[config.mk]
export PLATFORM = asap7
export DESIGN_NAME = mem_port_arbiter
export DESIGN_NICKNAME = d
export VERILOG_FILES = /design/src/rtl/mem_port_arbiter.sv
export SDC_FILE = /design/constraint.sdc
export NUM_CORES = 1
export LEC_CHECK = 0
export BUFFER_PORTS_ARGS = -buffer_cell BUFx2_ASAP7_75t_R
export CORE_MARGIN = 2
export CORE_UTILIZATION = 55
export CORNER = TC
export CTS_CLUSTER_SIZE = 25
export DETAILED_ROUTE_END_ITERATION = 10
export PLACE_DENSITY = 0.89
export SLEW_MARGIN = 20
export SYNTH_ARGS = -nofsm -noshare
export SYNTH_HDL_FRONTEND = slang
export SYNTH_SLANG_ARGS = --single-unit
[constraint.sdc]
# times in ps, capacitances in fF
create_clock -name clk -period 518 [get_ports clk]
set_input_delay 0 -clock clk [delete_from_list [all_inputs] [get_ports clk]]
set_output_delay 0 -clock clk [all_outputs]
set_load 1 [all_outputs]
[src/rtl/mem_port_arbiter.sv]
// Two-master arbiter for the single-port program/data memory: one transaction at a time,
// round-robin between cpu (port 0) and loader/DMA (port 1), with a bounded lock for burst reads.
module mem_port_arbiter #(
    parameter int AW       = 16,
    parameter int DW       = 32,
    parameter int MEM_LAT  = 2,
    parameter int MAX_LOCK = 8
) (
    input  logic          clk,
    input  logic          reset,
    input  logic          m0_req,
    input  logic          m0_we,
    input  logic [AW-1:0] m0_addr,
    input  logic [DW-1:0] m0_wdata,
    input  logic          m0_lock,
    output logic          m0_ack,
    output logic [DW-1:0] m0_rdata,
    input  logic          m1_req,
    input  logic          m1_we,
    input  logic [AW-1:0] m1_addr,
    input  logic [DW-1:0] m1_wdata,
    input  logic          m1_lock,
    output logic          m1_ack,
    output logic [DW-1:0] m1_rdata,
    output logic          mem_en,
    output logic          mem_we,
    output logic [AW-1:0] mem_addr,
    output logic [DW-1:0] mem_wdata,
    input  logic [DW-1:0] mem_rdata,
    output logic          owner,
    output logic          busy
);

    localparam logic [1:0] IDLE  = 2'd0;
    localparam logic [1:0] ISSUE = 2'd1;
    localparam logic [1:0] WAIT  = 2'd2;
    localparam logic [1:0] DONE  = 2'd3;

    localparam int CW = (MEM_LAT < 2) ? 1 : $clog2(MEM_LAT + 1);
    localparam int LW = $clog2(MAX_LOCK + 1);
    localparam logic [CW-1:0] LAT_LOAD = CW'(MEM_LAT);
    localparam logic [LW-1:0] LOCK_SAT = LW'(MAX_LOCK);

    logic [1:0]    state;
    logic [CW-1:0] wait_cnt;
    logic [LW-1:0] lock_cnt;
    logic          lock_held;
    logic          we_q;

    logic          owner_req;
    logic          other_req;
    logic          owner_lock;
    logic          grant_any;
    logic          grant_port;
    logic [LW-1:0] lock_cnt_nxt;

    assign busy = (state != IDLE);

    // Grant decision: a live lock wins until it has been honoured MAX_LOCK times,
    // then the other port gets a turn if it is waiting.
    always_comb begin
        owner_req    = owner ? m1_req  : m0_req;
        other_req    = owner ? m0_req  : m1_req;
        owner_lock   = owner ? m1_lock : m0_lock;
        grant_any    = m0_req | m1_req;
        grant_port   = owner;
        lock_cnt_nxt = lock_cnt;
        if (lock_held && owner_req && (lock_cnt < LOCK_SAT)) begin
            grant_port   = owner;
            lock_cnt_nxt = lock_cnt + 1'b1;
        end else if (other_req) begin
            grant_port   = ~owner;
            lock_cnt_nxt = '0;
        end else if (owner_req) begin
            grant_port   = owner;
            lock_cnt_nxt = lock_held ? LW'(1) : lock_cnt;
        end
    end

    always_ff @(posedge clk) begin
        if (reset) begin
            state     <= IDLE;
            owner     <= 1'b1;
            lock_cnt  <= '0;
            lock_held <= 1'b0;
            wait_cnt  <= '0;
            we_q      <= 1'b0;
            mem_en    <= 1'b0;
            mem_we    <= 1'b0;
            mem_addr  <= '0;
            mem_wdata <= '0;
            m0_ack    <= 1'b0;
            m1_ack    <= 1'b0;
            m0_rdata  <= '0;
            m1_rdata  <= '0;
        end else begin
            case (state)
                IDLE: begin
                    if (grant_any) begin
                        owner     <= grant_port;
                        lock_cnt  <= lock_cnt_nxt;
                        we_q      <= grant_port ? m1_we    : m0_we;
                        mem_we    <= grant_port ? m1_we    : m0_we;
                        mem_addr  <= grant_port ? m1_addr  : m0_addr;
                        mem_wdata <= grant_port ? m1_wdata : m0_wdata;
                        mem_en    <= 1'b1;
                        state     <= ISSUE;
                    end
                end
                ISSUE: begin
                    mem_en   <= 1'b0;
                    mem_we   <= 1'b0;
                    wait_cnt <= LAT_LOAD;
                    state    <= WAIT;
                end
                WAIT: begin
                    wait_cnt <= wait_cnt - 1'b1;
                    if (wait_cnt == CW'(1)) begin
                        if (!we_q) begin
                            if (owner) m1_rdata <= mem_rdata;
                            else       m0_rdata <= mem_rdata;
                        end
                        m0_ack <= ~owner;
                        m1_ack <= owner;
                        state  <= DONE;
                    end
                end
                DONE: begin
                    m0_ack    <= 1'b0;
                    m1_ack    <= 1'b0;
                    lock_held <= owner_lock;
                    state     <= IDLE;
                end
                default: state <= IDLE;
            endcase
        end
    end

endmodule
# [Word level (Yosys, flattened, before mapping)]
# Cells that the tools add are included.
[op_classes] n_reduce_logical=16 n_mux=24 eq_ne=6 n_bitwise=3 addsub=2 n_lt_le_gt_ge=1
[op_table] operator="32-bit two-way mux" n=1
[op_table] operator="16-bit two-way mux" n=1
[op_table] operator="4-bit two-way mux" n=4
[op_table] operator="4-bit AND reduction" n=3
[op_table] operator="1-bit two-way mux" n=10
[op_table] operator="1-bit case mux with 2 select lines" n=4
[op_table] operator="2-bit case mux with 4 select lines" n=1
[op_table] operator="2-bit AND reduction" n=4
[op_table] operator="2-bit nonzero test" n=4
[op_table] operator="3-bit nonzero test" n=2
[op_table] operator="4-bit by 1-bit adder with 4-bit output (second input constant)" n=1
[op_table] operator="2-bit by 1-bit == test with 1-bit output (second input constant)" n=2
[op_table] operator="2-bit == test (second input constant)" n=2
[op_table] operator="4-bit less-than comparator (second input constant)" n=1
[op_table] operator="2-bit two-way mux" n=2
[op_table] operator="2-bit != test (second input constant)" n=2
[op_table] operator="2-bit case mux with 2 select lines" n=1
[op_table] operator="1-bit logical AND" n=2
[op_table] operator="2-bit zero test" n=1
[op_table] operator="1-bit NOT" n=2
[op_table] operator="2-bit by 1-bit subtractor with 2-bit output (second input constant)" n=1
[op_table] operator="1-bit bitwise OR" n=1
[word_totals] regBits=127 wordCells=66 input_bits=136 out_inout_bits=118

# [Longest topological paths before layout]
# Gate-level depths: netlist of the first run.
[depth] ltp_word=7 depth_mapped=8 mapped_depth_nobuf=5

# [Worst setup path before layout of the first run]
# No wires, ideal clock.
[synth_path] path_type="register to register" start="register state[0]" end="register m1_rdata[24]" path_buffers=3 synth_period_minus_slack_ps=277.5 path_slack_ps=240.5 t_arrival_ps=257.4 stages_incl_launch_ff=9 setup_time_ps=20.1 t_required_ps=497.9 cell_sequence="DFFHQNx1 -> BUFx6f -> INVx2 -> OR4x1 -> OR3x1 -> BUFx6f -> BUFx6f -> NAND2x1 -> OA211x2"
[synth_via] elab_chain_cells=2
[synth_lines] element="start, declared" line="44" rtl="logic [1:0] state;"
[synth_lines] element="start signal, assigned" line="82" rtl="state <= IDLE;"
[synth_lines] element="start signal, assigned" line="107" rtl="state <= ISSUE;"
[synth_lines] element="start signal, assigned" line="114" rtl="state <= WAIT;"
[synth_lines] element="2-bit == test" line="97" rtl="case (state)"
[synth_lines] element="4-bit AND reduction (no source line)"
[synth_lines] element="end signal, assigned" line="120" rtl="if (owner) m1_rdata <= mem_rdata;"
[synth_lines] element="end, declared" line="24" rtl="output logic [DW-1:0] m1_rdata,"
# No other way between the ends.
# A chain may end at the register's enable or synchronous reset.

# [Final worst setup path of the first run]
[layout_path] start="register state[0]" end="register m0_rdata[20]"
[layout_via] elab_chain_cells=2
[layout_lines] element="2-bit == test" line="97"
[layout_lines] element="4-bit AND reduction (no source line)"
[layout_lines] element="end signal, assigned" line="121" rtl="else m0_rdata <= mem_rdata;"
[layout_lines] element="end, declared" line="17" rtl="output logic [DW-1:0] m0_rdata,"
# No other way between the ends.

==> metrics list, run 1 <==
* Cell-internal power: 717.8 uW
* Clock Path Buffers: 2
- The first global-routing pass estimated 4.147 mm of wire.
- The floorplan step defined a die boundary enclosing 278.3 um2.
- In this run switching power makes up 27.23% of total power.
* Slew Limit Headroom: 31.56%
* Post-Synthesis Mean Instance Area: 0.1253 um2
* Synth Net Count: 842
* Grt ovf: 0
- Final setup skew: 5.783 ps
- Placer's final routability congestion estimate: 0.5755
* Share of final-layout standard cells stronger than drive strength 1: 64.08%
- The initialized floorplan defines 46 standard-cell rows.
* WS Path Type: reg -> reg
- Area contributors post-synth: DFFHQNx1_ASAP7_75t_R 42%, OA211x2_ASAP7_75t_R 15%, NAND2x1_ASAP7_75t_R 11%
- Pin count of the biggest net entering global routing: 71
- At the later pin of the worst-skew pair, clock insertion delay measures 83 ps.
* Iteration count of the initial detailed-routing pass: 4
- The synthesized netlist contains 31 unique library cells.
- Summing every instance area after synthesis gives 88.49 um2.
- Setup repair after global routing left no endpoint under its margin.
* Die span in y: 16.68 um
* Part of the total power dissipated in combinational logic: 26.6%
- The number of buffers and inverters on the critical path is 3.
* Count of yosys warnings during synthesis: 1
* Floorplan Core Area: 156.3 um2
- Sequential power share: 35.7%
* Leak: 0.1306 uW
- Power spent charging and discharging nets: 268.6 uW
- The routed layout has 9587 vias.
* Post-Synthesis Cells: 706
* Number of slew-limit violations in the final report: 0
* Cell-by-cell listing of the critical path: INVx2, OR4x1, OR3x1, BUFx3, NAND2x1, OA211x2, BUFx2
- Main synth FF type: DFFHQNx1_ASAP7_75t_R
* H-tree Lvls: 4
- The top cell type by area accounts for 41.85% of the synthesized area.
- In this run the remaining antenna-violating nets after routing total 0.
* Number of top-level pins: 254
- Fmax: 2425 MHz
- The tool flagged a number of max-cap violations equal to 0.
- For this run, the total global-route usage over all layers was measured as 11.57%.
- Kind of end point of the critical path: flip-flop
- For this block, the initial DRC count from the detailed router was 272.
* Via count of the first global-routing pass: 7837
- The worst path needs 412.4 ps of the cycle, external delays included.
* Fill cell instance count of the final layout: 469
- Tracing the worst setup path back leads to its startpoint at state[0]$_SDFFE_PP0P_.
* Final TNS setup: 0 ps
- Counting flops with an async set or reset pin after synthesis yields a share of 0%.
- The run finished with clean final reports.
- Data on the critical path is required at its endpoint by 587 ps.
- Detailed placement ended at an HPWL of 1.690 mm.
- Layout Area Growth over Synthesis: 53.09%
- Counting every sink on the clock net gives 127.
- Final net count: 1398
- Fin. Hold Viols: 0
* Cell at the slowest stage of the critical path: DFFHQNx1_ASAP7_75t_R
* Port Buffer Count: 253
* X dimension of the die: 16.68 um
* Final setup fails: 0
* Count of state elements after synthesis: 127
- Dividing total power by cell area gives a power density of 7282 nW/um2.
- After detailed routing, the average wire length per cell comes to 2.456 um.
* Routed WL: 3.358 mm
* Clock Pin Slew Worst Setup and Hold Paths: 16 ps
- The worst-case IR drop observed on VDD is 3.346 mV.
- The cell sitting at the root of the clock tree is a BUFx4_ASAP7_75t_R.
* Maximum cell stage delay along the critical path: 90 ps
- The min-delay analysis places its worst path in the category in -> reg.
- Drt via density: 7.013
- Largest fanout of any net on the critical path: 64
- Cell family with most CP delay: simple AND/OR/NAND/NOR gates
* Actual slew at the worst max-slew pin: 219.0 ps
* Top cell type by total area after synthesis: DFFHQNx1_ASAP7_75t_R
- The startpoint identified for the worst register-to-register timing path is state[0]$_SDFFE_PP0P_.
* Starting Density: 56.62%
- The number of clock buffers added by TritonCTS is 17.
* Post-route DRC violation count: 0
- The number of gates resized after CTS was 0.
- In this run the most critical hold path is launched from mem_rdata[19].
* Endpoint arrival time on the critical path: 481 ps
* Proportion of power drawn by the clock network: 37.6%
- Finished Core Util: 86.69%
- Sequential elements use 41.85% of the synthesized area.
- TritonCTS built the clock tree.
- Ant diodes: 0
- Share of the cycle needed by the critical path after routing: 79.61%
- The worst setup path is launched from a flip-flop.
synth_stat cells (7+ instances only):
cell type             number
AND2x2_ASAP7_75t_R         9
INVx1_ASAP7_75t_R        128
NAND2x1_ASAP7_75t_R      115
OA211x2_ASAP7_75t_R      117
AO21x1_ASAP7_75t_R        13
OR4x1_ASAP7_75t_R         50
BUFx2_ASAP7_75t_R         41
BUFx3_ASAP7_75t_R          8
OA21x2_ASAP7_75t_R        51
BUFx6f_ASAP7_75t_R         7
DFFHQNx1_ASAP7_75t_R     127
worst reg2reg max path, stage by stage, from the launching register on:
cell and delay, ps:
DFFHQNx1_ASAP7_75t_R 90, INVx2_ASAP7_75t_R 24, OR4x1_ASAP7_75t_R 56, OR3x1_ASAP7_75t_R 36, BUFx3_ASAP7_75t_R 63, NAND2x1_ASAP7_75t_R 75
OA211x2_ASAP7_75t_R 35, BUFx2_ASAP7_75t_R 20
through the flow:
stage / hold WS, ps / setup WS, ps / cells / power [uW] / cell area (um2)
finish: 3.035 / 105.6 / 1367 / 986.5 / 135.5
global route: -0.4286 / 107.6 / 1367 / 1004 / 135.5
detailed placement: 28.38 / 158.7 / 999 / 548.3 / 104.6
global placement: 30.00 / 161.7 / 999 / 547.3 / 104.6
floorplan: 19.40 / 240.5 / 706 / 498.0 / 88.49
CTS: -30.54 / 141.9 / 1239 / 939.7 / 126.1
per-layer routing:
metal  part of all wire, %  vias up  wire length, um  global-route usage, %
M1                       -     3483                -                      -
M4                      15      205              515                  6.824
M5                     6.5        4              219                  4.538
M3                      50     1002             1674                  22.86
M6                   0.030        0                1                      0
M7                       0        -                0                      0
M2                      28     4893              948                  22.43
power groups by stage:
stage	Clock, uW	Sequential, uW	Combinational, uW
finish	371	352	263
global route	380	353	271
CTS	368	351	221
detailed placement	0	359	189
global placement	0	359	188
floorplan	0	355	143
sequential cells by signal, summed over array words and instances (netlist names):
register / cells
we_q: 1
state: 2
m1_ack: 1
mem_we: 1
mem_en: 1
m0_rdata: 32
mem_addr: 16
wait_cnt: 2
m0_ack: 1
mem_wdata: 32
m1_rdata: 32
owner: 1
lock_held: 1
lock_cnt: 4
final cells by class:
cell class                 instances  area [um2]  share of cell area [%]
timing repair buffer             598       43.96                   32.45
clock buffer                      25       5.715                   4.219
tap                               92       2.683                   1.980
clock inverter                     7      0.6269                  0.4628
inverter                         130       5.817                   4.294
sequential                       127       37.03                   27.34
multi-input combinational        388       39.63                   29.25
cells by family (layout without fill, tap and decap cells):
kind of cell / after synthesis / in the layout / share of synthesized area (%)
simple gates: 194 / 194 / 20.15
buf+inv: 191 / 760 / 13.36
flops: 127 / 127 / 41.85
compound gates: 192 / 192 / 24.27
xor+xnor: 2 / 2 / 0.3625
worst paths after layout:
kind | to | slack, ps | cells after the start
min reg2reg | mem_en$_SDFFE_PP0P_ | 69 | 2
max reg2reg | m0_rdata[20]$_SDFFE_PP0P_ | 106 | 7
min | m1_rdata[19]$_SDFFE_PP0P_ | 3 | 5
max | m0_rdata[20]$_SDFFE_PP0P_ | 106 | 7
cell usage in the layout (no fill, tap or decap), types with 9 or more instances in the layout:
master,instances
DFFHQNx1_ASAP7_75t_R,127
AO21x1_ASAP7_75t_R,13
OR4x1_ASAP7_75t_R,50
BUFx2_ASAP7_75t_R,590
OA211x2_ASAP7_75t_R,117
OA21x2_ASAP7_75t_R,51
INVx1_ASAP7_75t_R,127
AND2x2_ASAP7_75t_R,9
NAND2x1_ASAP7_75t_R,115
BUFx10_ASAP7_75t_R,18
what timing repair did:
action,in CTS,in global routing
hold buffers,208,128
setup buffers,0,0
endpoints found under the hold margin,123,41
Note: power is estimated with default switching activity, not from simulation.
==> inputs of run 2 (changes only) <==
--- a/config.mk
+++ b/config.mk
@@ -7,11 +7,11 @@
 export LEC_CHECK = 0
 export BUFFER_PORTS_ARGS = -buffer_cell BUFx2_ASAP7_75t_R
 export CORE_MARGIN = 2
-export CORE_UTILIZATION = 55
+export CORE_UTILIZATION = 46
 export CORNER = TC
 export CTS_CLUSTER_SIZE = 25
 export DETAILED_ROUTE_END_ITERATION = 10
-export PLACE_DENSITY = 0.89
+export PLACE_DENSITY = 0.8
 export SLEW_MARGIN = 20
 export SYNTH_ARGS = -nofsm -noshare
 export SYNTH_HDL_FRONTEND = slang
==> constraint.sdc (replaced) <==
# times in ps, capacitances in fF
create_clock -name clk -period 340 [get_ports clk]
set_input_delay 0 -clock clk [delete_from_list [all_inputs] [get_ports clk]]
set_output_delay 0 -clock clk [all_outputs]
set_load 1 [all_outputs]
==> run 2 against run 1 <==
Compared with the run above: maximum frequency is 23% higher; critical path depth is 2 higher; power is 44% higher; clock-buffer cell count is 7 lower; sequential share of layout area is 0.78 points lower; via count is 2.0% lower; first-iteration DRC count is 19% higher; highest routed layer is now M5; final cell count is 3.8% higher.
==> metrics list, run 2 (synthesis gave the netlist of run 1 again) <==
- The first detailed-routing pass ran for 4 iterations.
- Summing all placed instances gives a cell area of 106.0 um2.
- Wire length of the first global-routing pass: 4.102 mm
- CTS tree: done
- Commonest cells after routing, fill and taps aside: 622 x BUFx2_ASAP7_75t_R, 127 x INVx1_ASAP7_75t_R, 127 x DFFHQNx1_ASAP7_75t_R
- Final setup fails: 0
- Entering global routing, the biggest net connects 65 pins.
- Endpoint arrival time on the critical path: 413 ps
* Total number of clock tree sinks: 127
- STA classifies the critical path startpoint as a flip-flop.
- Worst setup slack after layout: 4.652 ps
- Via count of the first global-routing pass: 7647
- 254 I/O pins were placed.
* Most common cell after layout, fill and taps aside: BUFx2_ASAP7_75t_R
- Starting Density: 47.60%
- For this run, the post-layout net count is 1442.
- Power Density: 10170 nW/um2
- M3 layer wire length in the routed design: 1.574 mm
- Cells with a size suffix above 1 make up 65.28% of the layout.
* Final TNS setup: 0 ps
- Max-cap violation count: 0
- The hold violation total from the final report was 0.
- Largest regs: m0_rdata (32), m1_rdata (32), mem_wdata (32)
- Via total after detailed routing: 9400
- At the pin with the least slew margin, the transition time is 113.8 ps.
- For the finished layout, the period the worst path requires is 335.3 ps.
- Clock-pin slew was measured on the worst setup and hold paths at 17 ps.
- The path class of the tightest hold or removal check is in -> reg.
- The run finished with clean final reports.
- The finished cells cover 139.4 um2.
* Number of routed nets with antenna violations: 0
* Die span in y: 17.87 um
* Clock Path Buffers: 2
- Worst supply voltage drop on vdd: 4.296 mV
* Slew Limit Headroom: 64.45%
* Routed WL: 3.195 mm
* Final setup skew: 5.577 ps
* Dpl ws: 34.55 ps
- Leak: 0.1333 uW
* WS Path Type: reg -> reg
- Post-route DRC violation count: 0
- Input and output buffers added on the ports amount to 253.
- Detailed routing placed a total of 495 um of wire on M4.
- Required time worst endpoint: 418 ps
- After legalization and detailed placement, the total HPWL measured 1.731 mm.
* Largest fanout of any net on the critical path: 16
- Total routed wire length on the M2 layer: 928 um
* Drt via density: 6.624
- Total CTS buffers: 17
- Drt first-iter violations: 323
- The region available for standard cell placement spans 185.9 um2.
* Buffer cell driving the clock tree root: BUFx4_ASAP7_75t_R
- Fin Hold WS: 4.429 ps
- Number of slew-limit violations in the final report: 0
* Layout Area Growth over Synthesis: 57.57%
* Die area: 319.3 um2
- After detailed routing, the average wire length per cell comes to 2.252 um.
- Summed over all layers, the global routing overflow is 0.
- STA classifies the critical path endpoint as a flip-flop.
* X dimension of the die: 17.87 um
- The later pin in the worst-skew pair is clocked with a latency of 83 ps.
- R2r setup slk: 5 ps
- Fmax: 2982 MHz
* Total Routing Usage GR: 9.998%
- The number of antenna diodes in the final layout is 0.
- Highest routed layer: M5
* Finished Core Util: 75.00%
* Share of the cycle needed by the critical path after routing: 98.63%
- CTS built an H-tree with a depth of 4.
- Rows: 50
- Placer's final routability congestion estimate: 0.5688
==> run 2: worst paths after layout <==
check | end | depth (start not counted) | from
setup / recovery | mem_addr[0]$_SDFFE_PP0P_ | 9 | owner$_SDFFE_PP1P_
hold / removal | m0_rdata[17]$_SDFFE_PP0P_ | 5 | mem_rdata[17]
setup reg to reg | mem_addr[0]$_SDFFE_PP0P_ | 9 | owner$_SDFFE_PP1P_
hold reg to reg | mem_en$_SDFFE_PP0P_ | 2 | mem_en$_SDFFE_PP0P_
==> run 2: metrics by stage <==
step / power, uW / std cells
after CTS: 1357 / 1257
after floorplan: 758.7 / 706
after global placement: 838.8 / 1015
final: 1418 / 1419
after global routing: 1450 / 1419
after detailed placement: 839.9 / 1015
==> run 2: routing by layer <==
layer  vias up  GRT usage [%]
M1        3571              -
M2        4757          19.48
M3         890          18.43
M4         182          6.621
M5           0          4.938
M6           0              0
M7           -              0
==> run 2: area by class of cell <==
class / instances / area (um2)
well taps: 100 / 2.916
clock inverters: 14 / 2.333
flip-flops and latches: 127 / 37.03
inverters: 130 / 5.817
repair buffers: 642 / 47.90
multi-input cells: 388 / 39.63
clock buffers: 18 / 3.805
fillers: 691 / 46.47
==> run 2: critical path, stage by stage, from the launching register on <==
cell	delay (ps)
DFFHQNx1_ASAP7_75t_R	62
BUFx3_ASAP7_75t_R	33
INVx8_ASAP7_75t_R	11
OA211x2_ASAP7_75t_R	52
BUFx4f_ASAP7_75t_R	35
OR4x1_ASAP7_75t_R	43
OA21x2_ASAP7_75t_R	20
BUFx2_ASAP7_75t_R	18
OA211x2_ASAP7_75t_R	30
BUFx2_ASAP7_75t_R	20
==> run 2: timing repair <==
action,CTS,global route
setup buffers,0,2
hold endpoints to repair,127,49
endpoints found under the setup margin,0,10
gates resized for setup,0,3
hold buffers,210,159
==> run 2: where the power goes <==
part,internal [uW],switching (uW)
clock network,261,223
registers,502,28.3
logic,229,174
total,993,425
==> inputs of run 3 (changes only) <==
--- a/config.mk
+++ b/config.mk
@@ -7,11 +7,12 @@
 export LEC_CHECK = 0
 export BUFFER_PORTS_ARGS = -buffer_cell BUFx2_ASAP7_75t_R
 export CORE_MARGIN = 2
-export CORE_UTILIZATION = 46
+export CORE_UTILIZATION = 51
 export CORNER = TC
 export CTS_CLUSTER_SIZE = 25
 export DETAILED_ROUTE_END_ITERATION = 10
-export PLACE_DENSITY = 0.8
+export PLACE_DENSITY = 0.84
+export SKIP_CTS_REPAIR_TIMING = 1
 export SLEW_MARGIN = 20
 export SYNTH_ARGS = -nofsm -noshare
 export SYNTH_HDL_FRONTEND = slang
==> constraint.sdc (replaced) <==
# times in ps, capacitances in fF
create_clock -name clk -period 320 [get_ports clk]
set_input_delay 0 -clock clk [delete_from_list [all_inputs] [get_ports clk]]
set_output_delay 0 -clock clk [all_outputs]
set_load 1 [all_outputs]
==> run 3 against run 2 <==
Compared with the run above: final cell count down 12%; the flow now finishes with violations (negative hold slack, negative setup slack); wire length shrank 16%; sequential power rose by 6.4%.
==> metrics list, run 3 (synthesis gave the netlist of run 1 again) <==
- Leak: 0.1213 uW
- Leaving out fill and tap cells, the most frequent cells in the layout are 463 x BUFx2_ASAP7_75t_R, 127 x INVx1_ASAP7_75t_R, 127 x DFFHQNx1_ASAP7_75t_R.
- The region available for standard cell placement spans 169.4 um2.
* Final net count: 1277
- Counting instances, the worst hold path has a depth of 3.
- Worst setup slack after layout: -29.27 ps
- Layout Area Growth over Synthesis: 43.10%
- Fin Hold WS: -30.83 ps
- Setup violations remaining at the end of the flow were counted as 51.
- Share of the cycle needed by the critical path after routing: 109.1%
* Pin count of the biggest net entering global routing: 83
- Worst Hold Class: in -> reg
* Worst reg2reg path endpoint: m1_rdata[17]$_SDFFE_PP0P_
* Placer's final routability congestion estimate: 0.5856
- Starting Density: 52.25%
* Ant diodes: 0
- The critical path goes through INVx1, OR4x1, OR3x1, BUFx10, NAND2x1, OA211x2, BUFx2.
* Actual slew at the worst max-slew pin: 204.0 ps
* Total CTS buffers: 17
- The count of nets left with antenna violations once routing finished came out at 0.
* H-tree Lvls: 4
- Post-layout instance count excluding filler cells: 1250
* CTS tree: done
- Port buffering added 253 buffers.
- After clock tree synthesis, the clock-pin slew on the worst setup and hold paths is 16 ps.
* Via total after detailed routing: 8262
* Worst R2R Path Depth: 7
- Required time worst endpoint: 389 ps
* Endpoint arrival time on the critical path: 418 ps
- The total overflow left after global routing is 0.
- Most common cell after layout, fill and taps aside: BUFx2_ASAP7_75t_R
- Total Routing Usage GR: 8.966%
* Fmax: 2863 MHz
* Cell count after placement: 1008
* Post-route DRC violation count: 0
* Share of final-layout standard cells stronger than drive strength 1: 60.31%
- Along the worst path, the maximum fanout reaches 64.
- Together, buffers and inverters on the worst path number 3.
- The tree is rooted in a BUFx4_ASAP7_75t_R.
- Kind of start point of the critical path: flip-flop
* Cell family with most CP delay: simple AND/OR/NAND/NOR gates
- Routed WL: 2.681 mm
- The checks that failed: negative hold slack, negative setup slack.
* Drt via density: 6.610
* Wire length of the first global-routing pass: 3.434 mm
* Kind of end point of the critical path: flip-flop
* Fill cell instance count of the final layout: 715
- Endpoint, Worst Hold: mem_wdata[29]$_SDFFE_PP0P_
- Total number of clock tree sinks: 127
- After the first detailed-routing iteration, the DRC count stood at 213.
- Number of top-level pins: 254
- Fin. Hold Viols: 49
- Adding up every negative setup slack in the final design gives -413.7 ps.
* Number of slew-limit violations in the final report: 0
- In this run the core area contains 48 standard-cell rows.
* Die span in y: 17.17 um
- Between clock sinks in the finished design, the worst skew comes to 5.315 ps.
* DR WL/cell: 2.145 um
- Across the run, the number of max-cap violations was 0.
* WS Path Type: reg -> reg
- The longest clock path from root to sink contains 2 buffers.
- Iteration count of the initial detailed-routing pass: 4
* Launch instance of the worst min-delay path: m0_wdata[29]
- R2r setup slk: -29 ps
- Worst supply voltage drop on vdd: 4.432 mV
- The clock reaches the later pin of the worst-skew pair after 83 ps.
* Maximum cell stage delay along the critical path: 65 ps
* Largest regs: m0_rdata (32), m1_rdata (32), mem_wdata (32)
- Dividing total power by cell area gives a power density of 11330 nW/um2.
- Detailed placement ended at an HPWL of 1.677 mm.
* Die area: 294.9 um2
- Result of the run: finished, violations left
- Counting I/O delays and the setup requirement, the final critical path takes 349.3 ps.
- X dimension of the die: 17.17 um
* Cell at the slowest stage of the critical path: DFFHQNx1_ASAP7_75t_R
- Slew Limit Headroom: 36.24%
- Reg2reg start: wait_cnt[1]$_SDFFE_PP0P_
- The via count of the first global-routing pass was 6455.
run 3: metal layers:
metal  wire [um]  GRT usage, %
M2           843         17.83
M3          1183         14.38
M4           505         9.005
M5           149         3.616
M6             0             0
M7             0             0
run 3: final cells by class:
type	instances	area [um2]	area share (%)
Sequential cell	127	37.03	29.25
Clock inverter	12	1.575	1.244
Tap cell	96	2.799	2.211
Inverter	130	5.817	4.594
Multi-Input combinational cell	388	39.63	31.30
Timing Repair Buffer	477	35.56	28.08
Clock buffer	20	4.214	3.328
run 3: per-stage QoR:
| step | util (%) | setup WS (ps) | power, uW | instance area (um2) |
|---|---|---|---|---|
| 4_1_cts | 65.73 | 15.10 | 1395 | 111.3 |
| 2_1_floorplan | - | 42.52 | 806.1 | 88.49 |
| 3_5_place_dp | 62.31 | 18.81 | 888.9 | 105.5 |
| 3_3_place_gp | 62.31 | 21.50 | 887.6 | 105.5 |
| 5_1_grt | 74.77 | -12.58 | 1470 | 126.6 |
| 6_report | 74.77 | -29.27 | 1434 | 126.6 |
run 3: worst max path at each step:
| stage | startpoint | to | slack, ps | depth (start not counted) |
|---|---|---|---|---|
| final | wait_cnt[1]$_SDFFE_PP0P_ | m1_rdata[17]$_SDFFE_PP0P_ | -29 | 7 |
| after global placement | owner$_SDFFE_PP1P_ | mem_wdata[3]$_SDFFE_PP0P_ | 21 | 6 |
| after CTS | owner$_SDFFE_PP1P_ | mem_addr[10]$_SDFFE_PP0P_ | 15 | 6 |
| after floorplan | state[0]$_SDFFE_PP0P_ | m1_rdata[24]$_SDFFE_PP0P_ | 43 | 8 |
| after global routing | wait_cnt[1]$_SDFFE_PP0P_ | m1_rdata[17]$_SDFFE_PP0P_ | -13 | 7 |
| after detailed placement | owner$_SDFFE_PP1P_ | mem_wdata[26]$_SDFFE_PP0P_ | 19 | 6 |
run 3: worst reg2reg max path, stage delays in order (launching register included):
cell and delay (ps):
DFFHQNx1_ASAP7_75t_R 65, INVx1_ASAP7_75t_R 18, OR4x1_ASAP7_75t_R 50, OR3x1_ASAP7_75t_R 38, BUFx10_ASAP7_75t_R 29, NAND2x1_ASAP7_75t_R 82
OA211x2_ASAP7_75t_R 33, BUFx2_ASAP7_75t_R 20
run 3: power by group:
part	switching (uW)	total, uW	internal [uW]
logic	157	353	196
registers	30.2	565	534
clock network	220	517	296
total	407	1430	1030
